==> src/rtl/alu_pkg.sv <==
// Definitions shared by the ALU units: opcode encodings and the
// sequential-unit state type.
package alu_pkg;

    localparam logic [3:0] OP_SRL = 4'b0110;
    localparam logic [3:0] OP_SLL = 4'b0111;
    localparam logic [3:0] OP_SRA = 4'b1000;
    localparam logic [3:0] OP_ROR = 4'b1001;
    localparam logic [3:0] OP_ROL = 4'b1010;

    typedef enum logic [1:0] {
        IDLE,
        SHIFT,
        DONE
    } state_t;

    function automatic logic is_shift_op(input logic [3:0] op);
        return (op == OP_SRL) || (op == OP_SLL) || (op == OP_SRA) ||
               (op == OP_ROR) || (op == OP_ROL);
    endfunction

endpackage

==> src/rtl/shift_step.sv <==
// Combinational shift/rotate of x by k (k <= STEP) positions, built from
// k single-bit moves so carry_out is naturally the last bit moved or wrapped.
module shift_step
    import alu_pkg::*;
#(
    parameter  int WIDTH = 6,
    parameter  int STEP  = 1,
    localparam int AMT_W = $clog2(WIDTH + 1)
) (
    input  logic [3:0]       op,
    input  logic [WIDTH-1:0] x,
    input  logic [AMT_W-1:0] k,
    output logic [WIDTH-1:0] x_next,
    output logic             carry_out
);

    always_comb begin
        x_next    = x;
        carry_out = 1'b0;
        for (int i = 0; i < STEP; i++) begin
            if (AMT_W'(i) < k) begin
                case (op)
                    OP_SRL: begin
                        carry_out = x_next[0];
                        x_next    = {1'b0, x_next[WIDTH-1:1]};
                    end
                    OP_SLL: begin
                        carry_out = x_next[WIDTH-1];
                        x_next    = {x_next[WIDTH-2:0], 1'b0};
                    end
                    OP_SRA: begin
                        carry_out = x_next[0];
                        x_next    = {x_next[WIDTH-1], x_next[WIDTH-1:1]};
                    end
                    OP_ROR: begin
                        carry_out = x_next[0];
                        x_next    = {x_next[0], x_next[WIDTH-1:1]};
                    end
                    OP_ROL: begin
                        carry_out = x_next[WIDTH-1];
                        x_next    = {x_next[WIDTH-2:0], x_next[WIDTH-1]};
                    end
                    default: ;
                endcase
            end
        end
    end

endmodule

==> src/rtl/alu_seq_shifter.sv <==
// Multi-cycle shifter/rotator: moves operand A by up to STEP bits per clock,
// with valid/ready handshakes on both the operand and result sides.
module alu_seq_shifter
    import alu_pkg::*;
#(
    parameter  int WIDTH = 6,
    parameter  int STEP  = 1,
    localparam int AMT_W = $clog2(WIDTH + 1)
) (
    input  logic             clk,
    input  logic             rst_n,
    input  logic             in_valid,
    output logic             in_ready,
    input  logic [3:0]       instruction,
    input  logic [WIDTH-1:0] A,
    input  logic [WIDTH-1:0] B,
    output logic             out_valid,
    input  logic             out_ready,
    output logic [WIDTH-1:0] X,
    output logic             carry,
    output logic             zero,
    output logic             err
);

    localparam logic [AMT_W-1:0] STEP_A = AMT_W'(STEP);

    state_t           state, state_next;
    logic [AMT_W-1:0] rem;
    logic [AMT_W-1:0] k;
    logic [AMT_W-1:0] amt;
    logic [3:0]       op;
    logic [WIDTH-1:0] step_x;
    logic             step_carry;

    assign amt       = B[AMT_W-1:0];
    assign k         = (rem < STEP_A) ? rem : STEP_A;
    assign in_ready  = (state == IDLE);
    assign out_valid = (state == DONE);
    assign zero      = (X == '0);

    if (WIDTH > AMT_W) begin : g_unused_b
        logic unused_b;
        assign unused_b = ^B[WIDTH-1:AMT_W];
    end

    shift_step #(
        .WIDTH (WIDTH),
        .STEP  (STEP)
    ) u_shift_step (
        .op        (op),
        .x         (X),
        .k         (k),
        .x_next    (step_x),
        .carry_out (step_carry)
    );

    always_ff @(posedge clk or negedge rst_n) begin
        if (!rst_n) state <= IDLE;
        else        state <= state_next;
    end

    // Zero amounts and illegal opcodes skip SHIFT and report straight away.
    always_comb begin
        state_next = state;
        case (state)
            IDLE: begin
                if (in_valid) begin
                    if (amt == '0 || !is_shift_op(instruction)) state_next = DONE;
                    else                                        state_next = SHIFT;
                end
            end
            SHIFT:   if (rem <= STEP_A) state_next = DONE;
            DONE:    if (out_ready)     state_next = IDLE;
            default: state_next = IDLE;
        endcase
    end

    always_ff @(posedge clk or negedge rst_n) begin
        if (!rst_n) begin
            X     <= '0;
            rem   <= '0;
            op    <= '0;
            carry <= 1'b0;
            err   <= 1'b0;
        end else begin
            case (state)
                IDLE: begin
                    if (in_valid) begin
                        X     <= A;
                        rem   <= amt;
                        op    <= instruction;
                        carry <= 1'b0;
                        err   <= !is_shift_op(instruction);
                    end
                end
                SHIFT: begin
                    X     <= step_x;
                    carry <= step_carry;
                    rem   <= rem - k;
                end
                default: ;
            endcase
        end
    end

endmodule

==> config.mk <==
export PLATFORM = ihp-sg13g2
export DESIGN_NAME = alu_seq_shifter
export DESIGN_NICKNAME = d
export VERILOG_FILES = /design/src/rtl/alu_pkg.sv /design/src/rtl/shift_step.sv /design/src/rtl/alu_seq_shifter.sv
export SDC_FILE = /design/constraint.sdc
export NUM_CORES = 1
export LEC_CHECK = 0
export BUFFER_PORTS_ARGS = -buffer_cell sg13g2_buf_4
export CORE_MARGIN = 22
export CORE_UTILIZATION = 35
export CTS_CLUSTER_SIZE = 4
export DETAILED_ROUTE_END_ITERATION = 12
export HOLD_SLACK_MARGIN = 0.1
export MAX_ROUTING_LAYER = Metal4
export SLEW_MARGIN = 0
export SYNTH_ARGS = -nofsm -noshare
export SYNTH_HDL_FRONTEND = slang
export SYNTH_SLANG_ARGS = --single-unit
==> constraint.sdc <==
create_clock -name clk -period 1.22 [get_ports clk]
set_input_delay 0.061 -clock clk [delete_from_list [all_inputs] [get_ports clk]]
set_output_delay 0.061 -clock clk [all_outputs]
set_load 0.005 [all_outputs]
# Word level (Yosys, flattened, before mapping)
# Cells that the tools add are included.
# word_totals
wordCells	63
ff_bits	17
# op_classes
mux	16
add_sub_neg	1
n_reduce_logical	17
n_eq_ne	19
order_cmp	3
# op_table
cell	n
case mux 6 bit (5 select lines)	1
== test 4 bit, second input constant	6
== test 4 x 3 -> 1 bit, second input constant	4
two-way mux 6 bit	2
case mux 6 bit (2 select lines)	1
two-way mux 2 bit	4
zero test 6 bit	1
two-way mux 3 bit	2
!= test 2 bit, second input constant	3
!= test 6 x 1 -> 1 bit, second input constant	1
case mux 2 bit (3 select lines)	1
case mux 3 bit (2 select lines)	1
logical OR 1 bit	5
!= test 5 x 1 -> 1 bit, second input constant	1
AND reduction 5 bit	1
!= test 2 x 1 -> 1 bit, second input constant	2
case mux 1 bit (2 select lines)	2
AND reduction 2 bit	2
AND reduction 4 bit	1
less-or-equal comparator 3 x 1 -> 1 bit, second input constant	1
zero test 3 bit	1
< comparator 1 x 3 -> 1 bit, first input constant	1
< comparator 3 x 1 -> 1 bit, second input constant	1
AND reduction 3 bit	1
9 further kinds	10

# Logic depth before layout (Yosys ltp)
# Gate-level depths: netlist of the first run.
# logic_depth
ltp_word	10
mapped_depth	6

# Hierarchy
# From an unflattened synthesis of the first run, not the netlist that was laid out.
# unflattened
cells_unflattened	159
hier_area_um2	2261.7
# by_module_without_submodules
mod	n_inst	seq_area_each_um2	area_each_um2	cells_each
alu_seq_shifter	1	832.8	1565.4	93
shift_step	1	0.0	696.3	66

# Worst setup path before layout of the first run
# OpenSTA, ideal clock, no wires.
# synth_path
kind	register -> register
startpoint	register op[3]
endpoint	register X[5]
path_buffers	0
arrival_ns	0.901
setup_ns	0.122
stages_incl_launch_ff	6
t_required_ns	1.098
path_slack_ns	0.197
path_cell_list	dfrbpq_1 > nor2b_2 > nor2b_1 > o21ai_1 > a221oi_1 > mux2_1
# synth_between
elab_chain_cells	4
word_cells_on_any_way	11
classes_between	7 x eq/ne; 3 x mux; 1 x reduce/logical
# synth_lines
element	line_no	rtl
start, declared	alu_seq_shifter.sv:31	logic [3:0] op;
start signal, assigned	alu_seq_shifter.sv:91	op <= instruction;
== test 4 bit or == test 4 x 3 -> 1 bit (tied branches)	shift_step.sv:22	case (op)
case mux 6 bit (5 select lines)	shift_step.sv:22	
two-way mux 6 bit	shift_step.sv:21	if (AMT_W'(i) < k) begin
case mux 6 bit (2 select lines)	alu_seq_shifter.sv:86	case (state)
end signal, assigned	alu_seq_shifter.sv:97	X <= step_x;
end, declared	alu_seq_shifter.sv:19	output logic [WIDTH-1:0] X,
# Several ways; a longest one is shown, not always the timed one. The select of a mux whose other input is x is not followed.
# A chain may end at the register's enable or synchronous reset.

# Worst setup path in the final report of the first run
# layout_path
startpoint	register op[3]
endpoint	register X[3]
# The elaborated chain is that of the path after synthesis.

==> key figures, run 1 <==
Synthesis
  – Most common cell in the netlist: mux2_1
  – Yosys cell types: 22
  – Largest family of logic cells by synthesized area: multiplexers
  – Mux cell area share after synthesis: 0.204
  – Largest cells by area after synthesis: dfrbpq_1, mux2_1, o21ai_1
  – Post-synth top flop: dfrbpq_1
  – Commonest cells post-synth: mux2_1, dfrbpq_1, o21ai_1
  – Simple-gate share of the synthesized area: 0.177
  – Top-area cell type share of the netlist area: 0.444
  – Syn Std Cell Area: 1880 um2
  – Ys Warns: 1
  – Seq/Total Area, Yosys: 0.444
  – Number of synthesized register bits: 17
  – Synthesized area per cell: 17.1 um2
  – XOR/XNOR Fraction of Synth Area: 0
  – Syn Nets: 130
  – Dominant cell type by area after synthesis: dfrbpq_1
  – Compound-Gate Fraction of Synth Area: 0.139
  – Mapped Cells: 110

Floorplan
  – Row count: 19
  – Starting Density: 0.358
  – Core ar.: 5240 um2
  – Die width: 117 um
  – I/O pin count: 31
  – Die area: 13700 um2
  – Tap cell count: 0
  – Chip height: 117 um

Setup path
  – CP max FO: 5
  – Worst R2R Setup Slack: 0.12 ns
  – Crit path capture type: flop
  – CP Data Arrival Time: 1.17 ns
  – Crit Path Class: flop to flop
  – Startpoint types: flop
  – RR Startpoint: op[3]$_DFFE_PN0P_
  – Reg2reg end: X[3]$_DFFE_PN0P_
  – CP required: 1.29 ns
  – R2r worst-path depth: 5

Pwr
  – Lkg Pwr: 0.186 uW
  – Flop pwr share: 0.490
  – Clock Power Share: 0.111
  – PwrDens: 1050 nW/um2
  – VDD IR-drop max: 8.10 mV
  – Switching portion of total power: 0.280
  – Int Power: 1920 uW
  – Comb power frac: 0.399
  – Switch Pwr: 747 uW

Clock tree
  – Post-CTS setup buffers: 0
  – CTS Sinks: 17
  – Skew-Pair Late Insertion Delay: 0.19 ns
  – Clock Pin Slew Worst Setup and Hold Paths: 0.04 ns
  – CTS Buf Count: 5
  – Root Buffer: buf_4
  – CTS Buffer Depth: 2
  – Htree depth: 2
  – CTS tree: built

STA
  – Final TNS setup: 0 ns
  – Clock Skews: 0.000653 ns
  – Final Hold Viols: 0
  – Max-fanout violation count: 0
  – RSZ-0062 raised after global routing: false
  – Slew Limit Headroom: 0.913
  – Max Clock Freq: 0.909 GHz
  – Final setup fails: 0
  – Fin crit period: 1.10 ns
  – Slew Viols, Final: 0
  – Worst-margin pin slew: 0.219 ns
  – Tcrit/Tclk final: 0.901

Global routing
  – Total GRT Usage: 0.0578
  – Metal4 Track Usage GR: 0
  – Busiest grt layer: Metal2
  – First-pass GRT wire length: 6230 um
  – Initial antenna violation count: 0
  – Global route total overflow: 0
  – Global routing usage on Metal2: 0.102
  – GRT Metal3 Usage: 0.0680
  – Largest net degree at the start of global routing: 9
  – Vias in the first global route: 975

Cells and area
  – Diodes inserted: 0
  – Syn-to-layout area delta: 35.8%
  – Core Util, Final: 0.487
  – Share of layout cells above drive strength 1: 0.236
  – Nets: 180

Placement
  – Global placement routability congestion: 0.670
  – # port buffers: 27
  – Final HPWL DP: 3050 um

Route
  – DR vias: 936
  – Drt pass-1 iters: 4
  – Vias per cell: 5.81
  – Routed wire length: 3940 um
  – Routed len/inst: 24.5 um
  – Starting DRC count in detailed routing: 57
  – # DRC: 0
  – ANT nets after route: 0

Outcome
  – Status: complete, no violations

Min path
  – Worst Hold Depth: 4
  – Min-Delay Path Class: input pin to flop
  – Hold endpoint: rem[2]$_DFFE_PN0P_
  – Hold path start: in_valid

Job
  – MaxCap Viol Count: 0
-- metal layers --
metal   vias up  routed length, um
Metal5        -                  0
Metal4        0                 36
Metal3        4               1820
Metal2      423               2080
Metal1      509                  -
-- how the worst max path moves through the flow --
| stage | end | cells after the start | slack (ns) | from |
|---|---|---|---|---|
| CTS | X[3]$_DFFE_PN0P_ | 5 | 0.12 | op[3]$_DFFE_PN0P_ |
| detailed placement | X[3]$_DFFE_PN0P_ | 5 | 0.13 | op[2]$_DFFE_PN0P_ |
| floorplan | X[5]$_DFFE_PN0P_ | 5 | 0.20 | op[3]$_DFFE_PN0P_ |
| global placement | X[5]$_DFFE_PN0P_ | 5 | 0.16 | op[3]$_DFFE_PN0P_ |
| global route | X[1]$_DFFE_PN0P_ | 5 | 0.04 | op[2]$_DFFE_PN0P_ |
| finish | X[3]$_DFFE_PN0P_ | 5 | 0.12 | op[3]$_DFFE_PN0P_ |
-- final cells by class --
| type | instances | area (um2) |
|---|---|---|
| Fill cell | 309 | 2690 |
| Inverter | 5 | 27.2 |
| Timing Repair Buffer | 47 | 626 |
| Clock inverter | 3 | 16.3 |
| Clock buffer | 5 | 72.6 |
| Multi-Input combinational cell | 84 | 976 |
| Sequential cell | 17 | 833 |
-- metrics by stage --
step | hold WS (ns) | setup WS [ns] | power, uW | cell area (um2) | std cells
2_1_floorplan | 0.158 | 0.197 | 1940 | 1880 | 110
3_3_place_gp | 0.244 | 0.159 | 2350 | 2330 | 145
3_5_place_dp | 0.248 | 0.127 | 2380 | 2330 | 145
4_1_cts | 0.146 | 0.116 | 2690 | 2550 | 161
5_1_grt | 0.146 | 0.0415 | 2830 | 2550 | 161
6_report | 0.148 | 0.120 | 2670 | 2550 | 161
-- power groups by stage --
stage	Combinational [uW]	Sequential (uW)	Clock [uW]
6_report	1070	1310	296
5_1_grt	1170	1340	326
4_1_cts	1080	1310	301
3_5_place_dp	1060	1320	0
3_3_place_gp	1040	1310	0
2_1_floorplan	677	1270	0
-- cells by family after synthesis --
family | Yosys count
flip-flops | 17
multiplexers | 21
AND/OR/NAND/NOR | 37
AO/OA/AOI/OAI | 26
buffers and inverters | 9
-- critical path, stage by stage (launching register included) --
cell and delay, ns:
dfrbpq_1 0.21, nor2b_2 0.15, nand2b_1 0.09, a221oi_1 0.14, buf_1 0.19, mux2_1 0.20
-- sequential cells by signal, indices dropped and copies added (netlist names) --
signal,cells
X,6
rem,3
carry,1
err,1
op,4
state,2
-- placed cells by master (no fill, tap or decap), drive strengths merged --
master and instances:
and2 4, nand2b 3, or3 1, nor3 3
or2 1, nand3 1, a21oi 6, dfrbpq 17
a22oi 8, inv 8, nor2b 8, nand2 5
a221oi 2, buf 44, mux2 21, o21ai 10
dlygate4sd3 8, nor2 10, or4 1
-- timing repair --
item                                   4_1_cts  5_1_grt
endpoints found under the hold margin        9        0
hold buffers                                 8        0
resized for setup                            0        0
Note: power is estimated with default switching activity, not from simulation.
==> run 2: changes to the inputs <==
Clock period 1.22 ns to 1.4 ns, I/O delays scaled along.
==> run 2 against run 1 <==
Worst hold slack got worse by 0.043 ns; sequential cell count stayed put; worst setup slack better by 0.086 ns; non-clock buffer count fell by 7; register-to-register slack improved by 0.09 ns; sequential power fell by 12%; die area is the same; global-route usage down 0.11 points; clock power decreased by 14%; power down 15%; sequential share of layout area up 1.3 points; count of clock-buffer cells in the layout unchanged; critical path type unchanged; critical endpoint unchanged; largest cell class unchanged; largest power group unchanged; highest routed layer unchanged.
==> key figures, run 2 (synthesized netlist as in run 1, its figures left out) <==
STA
  – Final setup fails: 0
  – Max-fanout violation count: 0
  – Worst-margin pin slew: 0.321 ns
  – Slew Limit Headroom: 0.872
  – RSZ-0062 raised after global routing: false
  – Tcrit/Tclk final: 0.853
  – Max Clock Freq: 0.838 GHz
  – Clock Skews: 0.00440 ns
  – Final Hold Viols: 0
  – Slew Viols, Final: 0
  – Final TNS setup: 0 ns
  – Fin crit period: 1.19 ns

Placement
  – Global placement routability congestion: 0.669
  – Final HPWL DP: 3070 um
  – Dpl cells: 141
  – # port buffers: 27

Pwr
  – PwrDens: 927 nW/um2
  – Clock Power Share: 0.112
  – Switching portion of total power: 0.281
  – Int Power: 1640 uW
  – VDD IR-drop max: 9.53 mV
  – Comb power frac: 0.384
  – Flop pwr share: 0.504
  – Switch Pwr: 641 uW
  – Lkg Pwr: 0.190 uW

Route
  – Drt pass-1 iters: 2
  – ANT nets after route: 0
  – Starting DRC count in detailed routing: 28
  – # DRC: 0
  – Routed len/inst: 24.9 um
  – Vias per cell: 5.81
  – DR vias: 895
  – Routed wire length: 3840 um

Global routing
  – First-pass GRT wire length: 6180 um
  – Global route total overflow: 0
  – Initial antenna violation count: 0
  – Vias in the first global route: 998
  – Total GRT Usage: 0.0567
  – Largest net degree at the start of global routing: 9

Min path
  – Worst Hold Depth: 2
  – Min-Delay Path Class: input pin to flop

Setup path
  – Crit path capture type: flop
  – CP required: 1.46 ns
  – Crit path to: X[3]$_DFFE_PN0P_
  – CP max FO: 8
  – Crit Path Class: flop to flop
  – Worst setup path startpoint: op[0]$_DFFE_PN0P_
  – CP Data Arrival Time: 1.26 ns
  – Reg2reg end: X[3]$_DFFE_PN0P_
  – Startpoint types: flop
  – RR Startpoint: op[0]$_DFFE_PN0P_
  – R2r worst-path depth: 5
  – Worst R2R Setup Slack: 0.21 ns

Cells and area
  – Post-Layout Cell Count: 154
  – Nets: 173
  – Biggest register: X
  – Max reg flops: 6
  – Most frequent cells in the layout: buf_4, mux2_1, dfrbpq_1
  – Largest registers: X x6, op x4, rem x3
  – Core Util, Final: 0.469
  – Diodes inserted: 0
  – Syn-to-layout area delta: 30.8%
  – Share of layout cells above drive strength 1: 0.240
  – Most common cell after layout, fill and taps aside: buf_4
  – Filler cells: 316

Clock tree
  – Clock Pin Slew Worst Setup and Hold Paths: 0.04 ns
  – Skew-Pair Late Insertion Delay: 0.18 ns
  – CTS Sinks: 17
  – Post-CTS sizing: 0
  – CTS Buf Count: 5
  – Root Buffer: buf_4
  – CTS tree: built
  – Htree depth: 2
  – CTS Buffer Depth: 2

Floorplan
  – I/O pin count: 31
  – Die area: 13700 um2
  – Starting Density: 0.358
  – Tap cell count: 0
  – Die width: 117 um
  – Row count: 19
  – Chip height: 117 um
  – Core ar.: 5240 um2

Job
  – MaxCap Viol Count: 0

Outcome
  – Status: complete, no violations
run 2: critical path, cell delays in order (launching register included):
cell	delay, ns
dfrbpq_1	0.24
and2_1	0.12
a22oi_1	0.26
mux2_1	0.23
mux2_1	0.11
mux2_1	0.12
run 2: power groups by stage:
stage                     sequential [uW]  combinational [uW]  clock (uW)
final                                1150                 874         255
after global routing                 1180                 961         283
after CTS                            1160                 886         264
after detailed placement             1160                 873           0
after global placement               1150                 854           0
after floorplan                      1100                 590           0
run 2: repair_timing:
action	in CTS	in global routing
endpoints found under the hold margin	6	0
setup buffers	0	0
hold buffers	5	0
run 2: layer usage:
| metal | routed length (um) | GRT usage | part of all wire | up-vias |
|---|---|---|---|---|
| Metal5 | 0 | - | 0 | - |
| Metal3 | 1800 | 0.0695 | 0.47 | 4 |
| Metal1 | - | - | - | 494 |
| Metal2 | 2030 | 0.0962 | 0.53 | 397 |
| Metal4 | 13 | 0 | 0.0034 | 0 |
run 2: final cells by class:
class / instances / area, um2 / area share
Inverter: 5 / 27.2 / 0.0111
Timing Repair Buffer: 40 / 532 / 0.216
Clock inverter: 3 / 16.3 / 0.00665
Multi-Input combinational cell: 84 / 976 / 0.397
Sequential cell: 17 / 833 / 0.339
Clock buffer: 5 / 72.6 / 0.0295
run 2: how the worst min path moves through the flow:
stage                         end      startpoint  slack [ns]
2_1_floorplan    X[0]$_DFFE_PN0P_           rst_n        0.17
3_3_place_gp   rem[1]$_DFFE_PN0P_           rst_n        0.25
3_5_place_dp   rem[1]$_DFFE_PN0P_           rst_n        0.25
4_1_cts         op[3]$_DFFE_PN0P_  instruction[3]        0.10
5_1_grt         op[3]$_DFFE_PN0P_  instruction[3]        0.10
6_report        op[3]$_DFFE_PN0P_  instruction[3]        0.10
run 2: per-stage QoR:
stage               instance area (um2)  hold WS, ns  setup slack (ns)  power, uW
global placement                   2290        0.253             0.253       2000
CTS                                2460        0.100             0.191       2310
detailed placement                 2290        0.253             0.207       2030
global route                       2460        0.102             0.116       2430
finish                             2460        0.104             0.206       2280
floorplan                          1880        0.167             0.377       1690
==> run 3: changes to the inputs <==
Clock period 1.4 ns to 1 ns, I/O delays scaled along.
==> run 3 against run 2 <==
The flow now finishes with violations (negative setup slack); wire length rose by 2.0%; sequential share of layout area fell by 3.1 points; sequential power rose by 36%; critical endpoint is now X[5]$_DFFE_PN0P_; largest cell class unchanged; largest power group unchanged.
==> key figures, run 3 (synthesized netlist as in run 1, its figures left out) <==
Outcome
  – Status: finished, violations left
  – Violated checks: negative setup slack

STA
  – Worst-margin pin slew: 0.235 ns
  – Fin crit period: 1.05 ns
  – RSZ-0062 raised after global routing: true
  – Slew Limit Headroom: 0.906
  – Final worst slack: -0.0535 ns
  – Hold WS: 0.148 ns
  – Final setup fails: 6
  – Slew Viols, Final: 0
  – Max-fanout violation count: 0
  – Clock Skews: 0.00447 ns
  – Tcrit/Tclk final: 1.05
  – Max Clock Freq: 0.949 GHz
  – Final Hold Viols: 0

Floorplan
  – I/O pin count: 31
  – Tap cell count: 0
  – Die area: 13700 um2
  – Starting Density: 0.358
  – Core ar.: 5240 um2
  – Chip height: 117 um
  – Row count: 19
  – Die width: 117 um

Setup path
  – Crit Path Class: flop to flop
  – CP Data Arrival Time: 1.13 ns
  – R2r worst-path depth: 6
  – CP required: 1.07 ns
  – Reg2reg end: X[5]$_DFFE_PN0P_
  – Worst R2R Setup Slack: -0.05 ns
  – Crit path capture type: flop
  – RR Startpoint: op[3]$_DFFE_PN0P_
  – CP max FO: 4
  – Startpoint types: flop

Route
  – Routed len/inst: 21.9 um
  – Starting DRC count in detailed routing: 28
  – Drt pass-1 iters: 4
  – Vias per cell: 5.58
  – ANT nets after route: 0
  – DR vias: 999
  – Routed wire length: 3910 um
  – # DRC: 0

Clock tree
  – CTS tree: built
  – CTS Sinks: 17
  – Skew-Pair Late Insertion Delay: 0.19 ns
  – Clock Pin Slew Worst Setup and Hold Paths: 0.04 ns
  – Htree depth: 2
  – Root Buffer: buf_4
  – CTS Buf Count: 5
  – CTS Buffer Depth: 2

Placement
  – Global placement routability congestion: 0.645
  – Final HPWL DP: 3120 um
  – # port buffers: 27

Cells and area
  – Core Util, Final: 0.519
  – Biggest register: X
  – Most frequent cells in the layout: buf_4, buf_1, mux2_1
  – Share of layout cells above drive strength 1: 0.274
  – Diodes inserted: 0
  – Nets: 198
  – Largest registers: X x6, op x4, rem x3
  – Most common cell after layout, fill and taps aside: buf_4
  – Max reg flops: 6
  – Syn-to-layout area delta: 44.7%

Global routing
  – Total GRT Usage: 0.0578
  – Largest net degree at the start of global routing: 9
  – Initial antenna violation count: 0
  – First-pass GRT wire length: 6260 um
  – Vias in the first global route: 1018
  – Global route total overflow: 0

Pwr
  – PwrDens: 1270 nW/um2
  – Lkg Pwr: 0.178 uW
  – Power, Total: 3450 uW
  – VDD IR-drop max: 8.18 mV

Job
  – MaxCap Viol Count: 0

Min path
  – Hold endpoint: rem[0]$_DFFE_PN0P_
  – Min-Delay Path Class: input pin to flop
  – Hold path start: B[0]
  – Worst Hold Depth: 4
[run 3: changes by cell type in the layout (fill, tap and decap cells not counted), moves of 2 or more]
cell           before  now
buf_1               8   22
buf_2               0    6
dlygate4sd3_1       5    8
buf_8               0    2
dfrbpq_1           17   15
dfrbpq_2            0    2
[run 3: repair_timing]
action	in CTS	in global routing
setup buffers	2	2
cloned	0	0
hold buffers	8	0
pin swaps	4	4
setup endpoints to repair	6	11
hold endpoints to repair	8	0
resized for setup	3	3
[run 3: critical path: stages (launching register included)]
cell and delay [ns]:
dfrbpq_2 0.19, nor2b_2 0.13, buf_2 0.10, nor2b_2 0.11, o21ai_1 0.08, a221oi_1 0.16, mux2_1 0.19
[run 3: power by group]
part	switching [uW]	internal [uW]
clock	172	193
combinational	587	935
sequential	196	1360
total	954	2490
[run 3: cell type report]
class / count / area [um2]
fillers: 299 / 2520
multi-input cells: 84 / 980
flip-flops and latches: 17 / 836
repair buffers: 65 / 784
clock buffers: 5 / 72.6
inverters: 5 / 29.0
clock inverters: 3 / 16.3
[run 3: metrics by stage]
step,instances,setup slack [ns],TNS [ns],cell area (um2)
6_report,179,-0.0535,-0.272,2720
5_1_grt,179,-0.127,-0.614,2720
4_1_cts,177,-0.0556,-0.273,2700
3_5_place_dp,159,-0.0794,-0.425,2460
3_3_place_gp,159,-0.0298,-0.167,2460
2_1_floorplan,110,0.000302,0,1880
[run 3: worst max path at each step]
stage | start | end | depth (start not counted)
after floorplan | op[3]$_DFFE_PN0P_ | X[5]$_DFFE_PN0P_ | 5
after global placement | op[3]$_DFFE_PN0P_ | X[3]$_DFFE_PN0P_ | 6
after detailed placement | op[3]$_DFFE_PN0P_ | X[5]$_DFFE_PN0P_ | 6
after CTS | op[3]$_DFFE_PN0P_ | X[5]$_DFFE_PN0P_ | 6
after global routing | op[3]$_DFFE_PN0P_ | X[5]$_DFFE_PN0P_ | 6
final | op[3]$_DFFE_PN0P_ | X[5]$_DFFE_PN0P_ | 6
[run 3: routing by layer]
metal / up-vias / GRT usage / wire, um / share of wire
Metal1: 542 / - / - / -
Metal2: 453 / 0.0997 / 2080 / 0.53
Metal3: 4 / 0.0698 / 1820 / 0.47
Metal4: 0 / 0 / 7 / 0.0018
Metal5: - / - / 0 / 0
